**src/rtl/om_rd_arbiter.sv**
```systemverilog
// om_rd_arbiter: owner-tagged OM read-port arbiter, max-scan (A) vs threshold (B).
// Define OM_ARB_STARVE_EN to bound how long a locked burst can hold off the other side.
module om_rd_arbiter #(
   parameter int ADDR_W     = 13,
   parameter int DATA_W     = 32,
   parameter int RD_LAT     = 2,
   parameter int STARVE_MAX = 15
) (
   input  logic              iClk,
   input  logic              iReset_n,
   input  logic              iReq_a,
   input  logic [ADDR_W-1:0] iAddr_a,
   input  logic              iLock_a,
   input  logic              iReq_b,
   input  logic [ADDR_W-1:0] iAddr_b,
   input  logic              iLock_b,
   output logic              oGnt_a,
   output logic              oGnt_b,
   output logic              oRd_OM,
   output logic [ADDR_W-1:0] oAddr_OM,
   input  logic [DATA_W-1:0] iData_OM,
   output logic              oValid_a,
   output logic              oValid_b,
   output logic [DATA_W-1:0] oData
);

   localparam logic [1:0] IDLE  = 2'd0;
   localparam logic [1:0] OWN_A = 2'd1;
   localparam logic [1:0] OWN_B = 2'd2;

   if (RD_LAT < 1 || RD_LAT > 4 || STARVE_MAX < 1) begin : g_bad_param
      $error("om_rd_arbiter: parameter out of range");
   end

   logic [1:0]        state_q, state_d;
   logic              last_b_q;
   logic              rd_q, gnt_a_q, gnt_b_q;
   logic              gnt_a_d, gnt_b_d;
   logic [ADDR_W-1:0] addr_q, addr_d;
   logic [RD_LAT-1:0] tag_v_q, tag_b_q;

`ifdef OM_ARB_STARVE_EN
   localparam int CNT_W = $clog2(STARVE_MAX + 1);
   localparam logic [CNT_W-1:0] STARVE_LIM = CNT_W'(STARVE_MAX);

   logic [CNT_W-1:0] starve_q, starve_d;
   logic             wait_other;

   assign wait_other = (state_q == OWN_A && iReq_b) ||
                       (state_q == OWN_B && iReq_a);
`endif

   always_comb begin
      state_d = state_q;
      gnt_a_d = 1'b0;
      gnt_b_d = 1'b0;
      case (state_q)
         IDLE: begin
            // On contention the side that did not issue last wins
            if (iReq_a && iReq_b) begin
               gnt_a_d = last_b_q;
               gnt_b_d = !last_b_q;
            end else begin
               gnt_a_d = iReq_a;
               gnt_b_d = iReq_b;
            end
            if (gnt_a_d && iLock_a)
               state_d = OWN_A;
            else if (gnt_b_d && iLock_b)
               state_d = OWN_B;
         end
         OWN_A: begin
            gnt_a_d = iReq_a;
            if (!(iReq_a && iLock_a))
               state_d = IDLE;
         end
         OWN_B: begin
            gnt_b_d = iReq_b;
            if (!(iReq_b && iLock_b))
               state_d = IDLE;
         end
         default: state_d = IDLE;
      endcase
`ifdef OM_ARB_STARVE_EN
      starve_d = starve_q;
      if (wait_other) begin
         if (starve_q == STARVE_LIM) begin
            gnt_a_d  = (state_q == OWN_B);
            gnt_b_d  = (state_q == OWN_A);
            state_d  = IDLE;
            starve_d = '0;
         end else begin
            starve_d = starve_q + 1'b1;
         end
      end
      if (state_d == IDLE)
         starve_d = '0;
`endif
   end

   always_comb begin
      addr_d = addr_q;
      if (gnt_a_d)
         addr_d = iAddr_a;
      else if (gnt_b_d)
         addr_d = iAddr_b;
   end

   always_ff @(posedge iClk) begin
      if (!iReset_n) begin
         state_q  <= IDLE;
         last_b_q <= 1'b1;
         rd_q     <= 1'b0;
         gnt_a_q  <= 1'b0;
         gnt_b_q  <= 1'b0;
         addr_q   <= '0;
         tag_v_q  <= '0;
         tag_b_q  <= '0;
      end else begin
         state_q <= state_d;
         rd_q    <= gnt_a_d | gnt_b_d;
         gnt_a_q <= gnt_a_d;
         gnt_b_q <= gnt_b_d;
         addr_q  <= addr_d;
         if (gnt_a_d | gnt_b_d)
            last_b_q <= gnt_b_d;
         // Tag enters while the strobe is on the bus; tail lines up with data
         tag_v_q[0] <= rd_q;
         tag_b_q[0] <= gnt_b_q;
         for (int i = 1; i < RD_LAT; i++) begin
            tag_v_q[i] <= tag_v_q[i-1];
            tag_b_q[i] <= tag_b_q[i-1];
         end
      end
   end

`ifdef OM_ARB_STARVE_EN
   always_ff @(posedge iClk) begin
      if (!iReset_n)
         starve_q <= '0;
      else
         starve_q <= starve_d;
   end
`endif

   assign oRd_OM   = rd_q;
   assign oGnt_a   = gnt_a_q;
   assign oGnt_b   = gnt_b_q;
   assign oAddr_OM = addr_q;
   assign oValid_a = tag_v_q[RD_LAT-1] & ~tag_b_q[RD_LAT-1];
   assign oValid_b = tag_v_q[RD_LAT-1] &  tag_b_q[RD_LAT-1];
   assign oData    = iData_OM;

endmodule

```
**config.mk**
```make
export PLATFORM = asap7
export DESIGN_NAME = om_rd_arbiter
export DESIGN_NICKNAME = d
export VERILOG_FILES = /design/src/rtl/om_rd_arbiter.sv
export SDC_FILE = /design/constraint.sdc
export NUM_CORES = 1
export LEC_CHECK = 0
export BUFFER_PORTS_ARGS = -buffer_cell BUFx4_ASAP7_75t_R
export CAP_MARGIN = 20
export CORE_ASPECT_RATIO = 0.5
export CORE_MARGIN = 2.5
export CORE_UTILIZATION = 35
export CORNER = WC
export CTS_CLUSTER_DIAMETER = 50
export DETAILED_ROUTE_END_ITERATION = 8
export GPL_TIMING_DRIVEN = 0
export PLACE_DENSITY = 0.8
export SLEW_MARGIN = 20
export SYNTH_ARGS = -nofsm -noshare
export SYNTH_HDL_FRONTEND = slang
export SYNTH_SLANG_ARGS = --single-unit
```
**constraint.sdc**
```tcl
# times in ps, capacitances in fF
create_clock -name iClk -period 950 [get_ports iClk]
set_input_delay 142.5 -clock iClk [delete_from_list [all_inputs] [get_ports iClk]]
set_output_delay 142.5 -clock iClk [all_outputs]
set_load 0.5 [all_outputs]
```
**asap7_excerpts/config.mk**
```make
# Some lines of asap7/config.mk
# The design's config.mk overrides what is set with ?=.
export DONT_USE_CELLS          = *x1p*_ASAP7* *xp*_ASAP7*
export DONT_USE_CELLS          += SDF* ICG*
export IO_PLACER_H             ?= M4
export IO_PLACER_V             ?= M5
export PLACE_DENSITY ?= 0.60
export MIN_ROUTING_LAYER       ?= M2
export MIN_CLK_ROUTING_LAYER   ?= M4
export MAX_ROUTING_LAYER       ?= M7
```
**asap7_excerpts/tech.lef**
```lef
# Some lines of asap7/lef/asap7_tech_1x_201209.lef
LAYER M1
  TYPE ROUTING ;
  DIRECTION VERTICAL ;
  PITCH 0.036 ;
  WIDTH 0.018 ;
END M1
LAYER M2
  TYPE ROUTING ;
  DIRECTION HORIZONTAL ;
  WIDTH 0.018 ;
  PITCH 0.045 0.036 ;
END M2
LAYER M3
  TYPE ROUTING ;
  DIRECTION VERTICAL ;
  PITCH 0.036 ;
  WIDTH 0.018 ;
END M3
LAYER M4
  TYPE ROUTING ;
  DIRECTION HORIZONTAL ;
  PITCH 0.048 ;
  WIDTH 0.024 ;
END M4
LAYER M5
  TYPE ROUTING ;
  DIRECTION VERTICAL ;
  PITCH 0.048 ;
  WIDTH 0.024 ;
END M5
LAYER M6
  TYPE ROUTING ;
  DIRECTION HORIZONTAL ;
  PITCH 0.064 ;
  WIDTH 0.032 ;
END M6
LAYER M7
  TYPE ROUTING ;
  DIRECTION VERTICAL ;
  PITCH 0.064 ;
  WIDTH 0.032 ;
  TYPE ROUTING ;
  DIRECTION VERTICAL ;
END M7
# Some lines of asap7/lef/asap7sc7p5t_28_R_1x_220121a.lef
SITE asap7sc7p5t
  CLASS CORE ;
  SIZE 0.054 BY 0.270 ;
END asap7sc7p5t
```
**asap7_excerpts/setRC.tcl**
```tcl
# Some lines of asap7/setRC.tcl
# kohm/um and fF/um, for estimates until the routed wires are extracted.
set_layer_rc -layer M2 -resistance 4.62311E-02 -capacitance 1.84542E-01
set_layer_rc -layer M3 -resistance 3.63251E-02 -capacitance 1.53955E-01
set_layer_rc -layer M4 -resistance 2.03083E-02 -capacitance 1.89434E-01
set_layer_rc -layer M5 -resistance 1.93005E-02 -capacitance 1.71593E-01
set_layer_rc -layer M6 -resistance 1.18619E-02 -capacitance 1.76146E-01
set_layer_rc -layer M7 -resistance 1.25311E-02 -capacitance 1.47030E-01
set_wire_rc -signal -resistance 3.23151E-02 -capacitance 1.73323E-01
set_wire_rc -clock -resistance 5.13971E-02 -capacitance 1.44549E-01
```
**asap7_excerpts/cells.lib**
```liberty
/* An excerpt, not the whole library; the values are those that the flow read. It holds, for a
   selection of cell families, the type with the most total area after synthesis. Some cells of the
   worst setup path after synthesis are included. Delay tables are given for some arcs of that path.
   Further tables are examples, with their first few index points only. Units and nominal
   conditions, the same in each file, are given once. Everything else is left out. */
/* asap7/lib/NLDM/asap7sc7p5t_AO_RVT_SS_nldm_211120.lib.gz */
library (asap7sc7p5t_AO_RVT_SS_nldm_211120) {
  delay_model : table_lookup;
  capacitive_load_unit (1,ff);
  leakage_power_unit : "1pW";
  time_unit : "1ps";
  voltage_unit : "1V";
  input_threshold_pct_fall : 50;
  input_threshold_pct_rise : 50;
  nom_temperature : 100;
  nom_voltage : 0.63;
  output_threshold_pct_fall : 50;
  output_threshold_pct_rise : 50;
  slew_lower_threshold_pct_fall : 10;
  slew_lower_threshold_pct_rise : 10;
  slew_upper_threshold_pct_fall : 90;
  slew_upper_threshold_pct_rise : 90;
  operating_conditions (PVT_0P63V_100C) {
    process : 1;
    temperature : 100;
    voltage : 0.63;
  }
  lu_table_template (delay_template_7x7_x1) {
    variable_1 : input_net_transition;
    variable_2 : total_output_net_capacitance;
  }
  cell (AO21x1_ASAP7_75t_R) {
    area : 0.08748;
    pin (Y) {
      direction : output;
      function : "(A1 * A2) + (B)";
      max_capacitance : 46.08;
      timing () {
        related_pin : "A2";
        timing_sense : positive_unate;
        timing_type : combinational;
        cell_rise (delay_template_7x7_x1) {
          index_1 ("5, 10, 20, 40, 80, 160, 320");
          index_2 ("0.72, 1.44, 2.88, 5.76, 11.52, 23.04, 46.08");
          values ( \
            "24.4655, 29.6977, 39.3113, 57.8986, 94.7772, 168.357, 315.449", \
            "25.9485, 31.1672, 40.7861, 59.387, 96.265, 169.87, 316.949", \
            "29.2245, 34.4322, 44.0687, 62.605, 99.4946, 173.092, 320.203", \
            "34.8006, 40.0565, 49.6817, 68.3356, 105.252, 178.875, 325.962", \
            "42.3147, 47.6701, 57.4692, 76.366, 113.337, 186.941, 334.056", \
            "53.1456, 58.6693, 68.5221, 87.3676, 124.479, 198.424, 345.4", \
            "67.5889, 73.6681, 83.787, 102.76, 139.896, 213.751, 361.178" \
          );
        }
      }
    }
    pin (A1) {
      direction : input;
      capacitance : 0.514506;
    }
    pin (A2) {
      direction : input;
      capacitance : 0.528252;
    }
    pin (B) {
      direction : input;
      capacitance : 0.529141;
    }
  }
  cell (AO22x2_ASAP7_75t_R) {
    area : 0.1458;
    leakage_power () {
      value : 2634.74;
    }
    pin (Y) {
      direction : output;
      function : "(A1 * A2) + (B1 * B2)";
      max_capacitance : 92.16;
    }
    pin (A1) {
      direction : input;
      capacitance : 0.470834;
    }
    pin (A2) {
      direction : input;
      capacitance : 0.516788;
    }
    pin (B1) {
      direction : input;
      capacitance : 0.504317;
    }
    pin (B2) {
      direction : input;
      capacitance : 0.543511;
    }
  }
}
/* asap7/lib/NLDM/asap7sc7p5t_INVBUF_RVT_SS_nldm_220122.lib.gz */
library (asap7sc7p5t_INVBUF_RVT_SS_nldm_211120) {
  lu_table_template (delay_template_7x7_x1) {
    variable_1 : input_net_transition;
    variable_2 : total_output_net_capacitance;
  }
  power_lut_template (power_template_7x7_x1) {
    variable_1 : input_transition_time;
    variable_2 : total_output_net_capacitance;
  }
  cell (BUFx2_ASAP7_75t_R) {
    area : 0.0729;
    leakage_power () {
      value : 1885.9;
    }
    pin (Y) {
      direction : output;
      function : "A";
      max_capacitance : 92.16;
      internal_power () {
        related_pin : "A";
        rise_power (power_template_7x7_x1) {
          index_1 ("5, 10");
          index_2 ("1.44, 2.88, 5.76");
          values ( \
            "0.136934, 0.143171, 0.148052", \
            "0.135041, 0.141069, 0.146002" \
          );
        }
      }
    }
    pin (A) {
      direction : input;
      capacitance : 0.5065;
    }
  }
  cell (BUFx4f_ASAP7_75t_R) {
    area : 0.11664;
    pin (Y) {
      direction : output;
      function : "A";
      max_capacitance : 184.32;
      timing () {
        related_pin : "A";
        timing_sense : positive_unate;
        timing_type : combinational;
        cell_rise (delay_template_7x7_x1) {
          index_1 ("5, 10, 20, 40, 80, 160, 320");
          index_2 ("2.88, 5.76, 11.52, 23.04, 46.08, 92.16, 184.32");
          values ( \
            "23.232, 28.4829, 38.1523, 56.8489, 93.9605, 167.982, 315.977", \
            "24.9774, 30.2299, 39.8975, 58.6257, 95.7434, 169.793, 317.769", \
            "28.7591, 34.0013, 43.5841, 62.3185, 99.4635, 173.523, 321.518", \
            "35.4443, 40.6857, 50.2583, 69.0199, 106.166, 180.227, 328.227", \
            "44.9828, 50.3963, 60.1132, 78.9645, 116.058, 190.084, 338.048", \
            "58.4166, 64.1339, 74.0234, 92.7523, 129.96, 203.861, 351.877", \
            "76.5729, 82.9155, 93.1392, 111.833, 148.79, 222.927, 371.324" \
          );
        }
      }
    }
    pin (A) {
      direction : input;
      capacitance : 0.948612;
    }
  }
}
/* asap7/lib/NLDM/asap7sc7p5t_SEQ_RVT_SS_nldm_220123.lib */
library (asap7sc7p5t_SEQ_RVT_SS_nldm_220123) {
  power_lut_template (passive_power_template_7x1) {
    variable_1 : input_transition_time;
  }
  cell (DFFHQNx1_ASAP7_75t_R) {
    area : 0.2916;
    leakage_power () {
      value : 3148.24;
    }
    pin (QN) {
      direction : output;
      function : "IQN";
      max_capacitance : 46.08;
    }
    pin (CLK) {
      direction : input;
      capacitance : 0.446638;
      internal_power () {
        when : "(!D * !QN)";
        fall_power (passive_power_template_7x1) {
          index_1 ("5, 10, 20");
          values ( \
            "0.451302, 0.449199, 0.445102" \
          );
        }
      }
    }
    pin (D) {
      direction : input;
      capacitance : 0.524726;
    }
    ff (IQN,IQNN) {
      clocked_on : "CLK";
      next_state : "!D";
    }
  }
}
/* asap7/lib/NLDM/asap7sc7p5t_SIMPLE_RVT_SS_nldm_211120.lib.gz */
library (asap7sc7p5t_SIMPLE_RVT_SS_nldm_211120) {
  lu_table_template (delay_template_7x7_x1) {
    variable_1 : input_net_transition;
    variable_2 : total_output_net_capacitance;
  }
  cell (AND3x4_ASAP7_75t_R) {
    area : 0.20412;
    pin (Y) {
      direction : output;
      function : "(A * B * C)";
      max_capacitance : 184.32;
      timing () {
        related_pin : "C";
        timing_sense : positive_unate;
        timing_type : combinational;
        cell_fall (delay_template_7x7_x1) {
          index_1 ("5, 10, 20, 40, 80, 160, 320");
          index_2 ("2.88, 5.76, 11.52, 23.04, 46.08, 92.16, 184.32");
          values ( \
            "41.2876, 46.6599, 55.3686, 70.591, 99.2519, 155.596, 267.757", \
            "42.8995, 48.2818, 57.0097, 72.2338, 100.897, 157.248, 269.406", \
            "46.3359, 51.6842, 60.4731, 75.6961, 104.365, 160.736, 272.905", \
            "53.8225, 59.1968, 67.981, 83.2227, 111.91, 168.284, 280.435", \
            "67.8946, 73.3061, 82.0741, 97.2806, 126.02, 182.314, 294.459", \
            "89.5491, 95.4752, 104.878, 120.428, 149.182, 205.521, 317.645", \
            "119.12, 125.704, 136.101, 152.304, 181.208, 237.491, 349.579" \
          );
        }
      }
    }
    pin (A) {
      direction : input;
      capacitance : 0.929651;
    }
    pin (B) {
      direction : input;
      capacitance : 0.88764;
    }
    pin (C) {
      direction : input;
      capacitance : 0.919501;
    }
  }
}
```
---- The excerpt's cells in the synthesized netlist ----
cells by type
  library cell                   count  area of all instances (sq um)
  DFFHQNx1                       23     6.707
  BUFx2                          34     2.479
  AO22x2                         10     1.458
  AO21x1                         13     1.137
  AND3x4                         1      0.204
  BUFx4f                         1      0.117
  types not in the excerpt (16)  61     5.220
  all cells                      143    17.321

---- Cell delays on the worst setup path before layout ----
Ideal clock, no wire load.
start of the path
  path type ............................... input to register
  arrival at the input port ............... 142.5 ps
arc by arc
  library cell  timing arc  edges         input transition (ps)  output load (fF)  cell delay (ps)  arrival at the output (ps)
  AND3x4        C to Y      fall to fall  0.0                    6.27              45.8             188.3
  NOR2x2        B to Y      fall to rise  27.0                   3.06              24.0             212.4
  BUFx4f        A to Y      rise to rise  32.1                   5.24              37.1             249.5
  AO21x1        A2 to Y     rise to rise  24.9                   0.54              29.3             278.8
  AO22x2        B2 to Y     rise to rise  15.2                   0.52              30.2             309.0
at the end point
  arrival time ............................ 309.0 ps
  required time ........................... 921.5 ps
  path slack .............................. 612.5 ps

==> impl_metrics.env <==
export IMPL_critical_path_class="flip-flop to output pin"
export IMPL_rr_worst_depth=4
export IMPL_critical_path_endpoint="oValid_a"
export IMPL_overflow=0
export IMPL_synth_cell_types=22
export IMPL_wl_um=634
export IMPL_ios=114
export IMPL_end_kind="output pin"
export IMPL_worstPathRequired_ps=808
export IMPL_grt_start_max_net_pins=14
export IMPL_outcome="completed"
export IMPL_cts_max_level=1
export IMPL_final_nets=293
export IMPL_p_leak_uw=0.369
export IMPL_netlist_area_leader_share=0.387
export IMPL_firstDrtPassIters=3
export IMPL_clock_path_buffers=2
export IMPL_core_area_sq_um=45.4
export IMPL_clk_pin_slew_ps=61
export IMPL_die_w_um=14.9
export IMPL_synth_seq_area_share=0.387
export IMPL_dieArea_sq_um=149
export IMPL_yosys_top_cells_area="DFFHQNx1 39%, BUFx2 14%, AO22x2 8.4%"
export IMPL_synth_top_cell_by_area="DFFHQNx1"
export IMPL_cts_buffers=3
export IMPL_vias_per_cell=5.78
export IMPL_fin_crit_ps=395
export IMPL_grt_use_total=0.0497
export IMPL_postSynthAreaPerCell_sq_um=0.121
export IMPL_grt_pass1_vias=1552
export IMPL_max_freq_mhz=2530
export IMPL_fin_crit_sh=0.416
export IMPL_ir_drop_uv=945
export IMPL_synth_seq_cells=23
export IMPL_cp_startpoint="tag_v_q[1]$_SDFF_PN0_"
export IMPL_crit_fanout=2
export IMPL_syn_area_sq_um=17.3
export IMPL_final_max_slew_viol_count=0
export IMPL_hp_class="flip-flop to flip-flop"
export IMPL_crit_arrival_ps=253
export IMPL_rr_endpoint="oAddr_OM[3]$_SDFFE_PN0P_"
export IMPL_total_power_uw=55.8
export IMPL_final_cell_mix="81 x BUFx4, 37 x BUFx2, 23 x DFFHQNx1"
export IMPL_final_antenna_net_count=0
export IMPL_synth_cells=143
export IMPL_start_util=0.382
export IMPL_n_antenna_cell=0
export IMPL_relSlewSlack=0.744
export IMPL_wl_m2_um=155
export IMPL_cts_root_buf="BUFx2"
export IMPL_layout_drive_gt1_share=0.684
export IMPL_die_h_um=9.97
export IMPL_rsz0062_at_grt="no"
export IMPL_maxCapViolations=0
export IMPL_worstMarginPinSlew_ps=81.8
export IMPL_reg2reg_slack_ps=605
export IMPL_grt_pass1_wl_um=903
export IMPL_dpl_hpwl_um=593
export IMPL_hold_viol=0
export IMPL_startpoint_type="flip-flop"
export IMPL_setup_viol=0
export IMPL_m3_length_um=218
export IMPL_r2r_start="state_q[1]$_SDFFE_PN0P_"
export IMPL_rows=17
export IMPL_areaGrowthSynthToFinish_pct=55.9
export IMPL_power_density_nw_per_um2=2070
export IMPL_skew_ps=7.44
export IMPL_clock_latency_ps=72
export IMPL_ys_warn_count=1
export IMPL_cts_tree="built"
export IMPL_final_common_cell="BUFx4"
export IMPL_place_gp_congestion=0.537
export IMPL_cts_setup_buffers=0
export IMPL_drc=0
export IMPL_clock_sinks=23
export IMPL_wl_per_cell_um=2.42
export IMPL_drt_iter0_markers=26
export IMPL_tns_ps=0
export IMPL_hold_buffers=0
export IMPL_io_buffers=81
export IMPL_route_m4_wl_um=150
export IMPL_syn_nets=207
export IMPL_cts_resized=0
export IMPL_vias=1515
-- worst min path at each step --
| stage | end | depth (start not counted) | from | slack, ps |
|---|---|---|---|---|
| final | tag_v_q[1]$_SDFF_PN0_ | 1 | tag_v_q[0]$_SDFF_PN0_ | 72 |
| after global routing | tag_v_q[1]$_SDFF_PN0_ | 1 | tag_v_q[0]$_SDFF_PN0_ | 77 |
| after global placement | tag_v_q[1]$_SDFF_PN0_ | 1 | tag_v_q[0]$_SDFF_PN0_ | 72 |
| after CTS | tag_v_q[1]$_SDFF_PN0_ | 1 | tag_v_q[0]$_SDFF_PN0_ | 72 |
| after floorplan | tag_b_q[1]$_SDFF_PN0_ | 1 | tag_b_q[0]$_SDFF_PN0_ | 72 |
| after detailed placement | tag_v_q[1]$_SDFF_PN0_ | 1 | tag_v_q[0]$_SDFF_PN0_ | 73 |
-- Yosys cell counts --
cell	n
AO22x2	10
AND3x4	1
AND5x1	1
BUFx2	34
OAI21x1	1
AND3x1	2
NOR2x2	1
BUFx12f	1
DFFHQNx1	23
INVx1	22
NAND2x1	2
BUFx3	1
AND2x2	6
AOI21x1	1
AO21x1	13
AO22x1	3
NAND2x2	1
OA21x2	13
AOI211x1	1
BUFx4f	1
NOR2x1	3
OA211x2	2
-- stage by stage --
stage	instance area, sq um	instances	setup WS (ps)	util	hold slack (ps)
2_1_floorplan	17.3	143	613	-	71.6
5_1_grt	27.0	262	545	0.595	77.3
6_report	27.0	262	555	0.595	71.9
3_5_place_dp	26.6	258	549	0.586	73.3
4_1_cts	27.0	262	553	0.595	72.1
3_3_place_gp	26.6	258	550	0.586	71.8
-- power by group --
group	switching [uW]	internal, uW	total (uW)	leakage, uW
logic	5.59	12.0	17.9	0.298
clock network	6.72	6.01	12.7	0.00707
registers	0.654	24.4	25.1	0.0639
-- sequential cells by signal, indices dropped and copies added, names as in the netlist --
name / count
last_b_q: 1
oAddr_OM: 13
oGnt_a: 1
oGnt_b: 1
oRd_OM: 1
state_q: 2
tag_b_q: 2
tag_v_q: 2
-- layout make-up --
| cell class | count | area (sq um) |
|---|---|---|
| timing repair buffer | 81 | 8.27 |
| tap | 34 | 0.991 |
| sequential | 23 | 6.71 |
| clock buffer | 4 | 0.423 |
| multi-input combinational | 61 | 6.71 |
| fill | 252 | 18.4 |
| inverter | 22 | 0.962 |
| buffer | 37 | 2.95 |
-- critical path: stages, from the launching register on --
cell,delay (ps)
DFFHQNx1,96
INVx1,16
AND2x2,31
BUFx4,38
-- layer usage --
| layer | global-route usage | up-vias |
|---|---|---|
| M7 | 0 | - |
| M4 | 0.0634 | 75 |
| M3 | 0.0770 | 144 |
| M2 | 0.0643 | 687 |
| M6 | 0 | 0 |
| M1 | - | 605 |
| M5 | 0.0495 | 4 |
-- logic make-up after synthesis --
kind of cell | after synthesis | share of synthesized area
AND/OR/NAND/NOR | 17 | 0.101
AO/OA/AOI/OAI | 44 | 0.286
buffers and inverters | 59 | 0.226
flip-flops | 23 | 0.387
(Power assumes the default switching activity.)
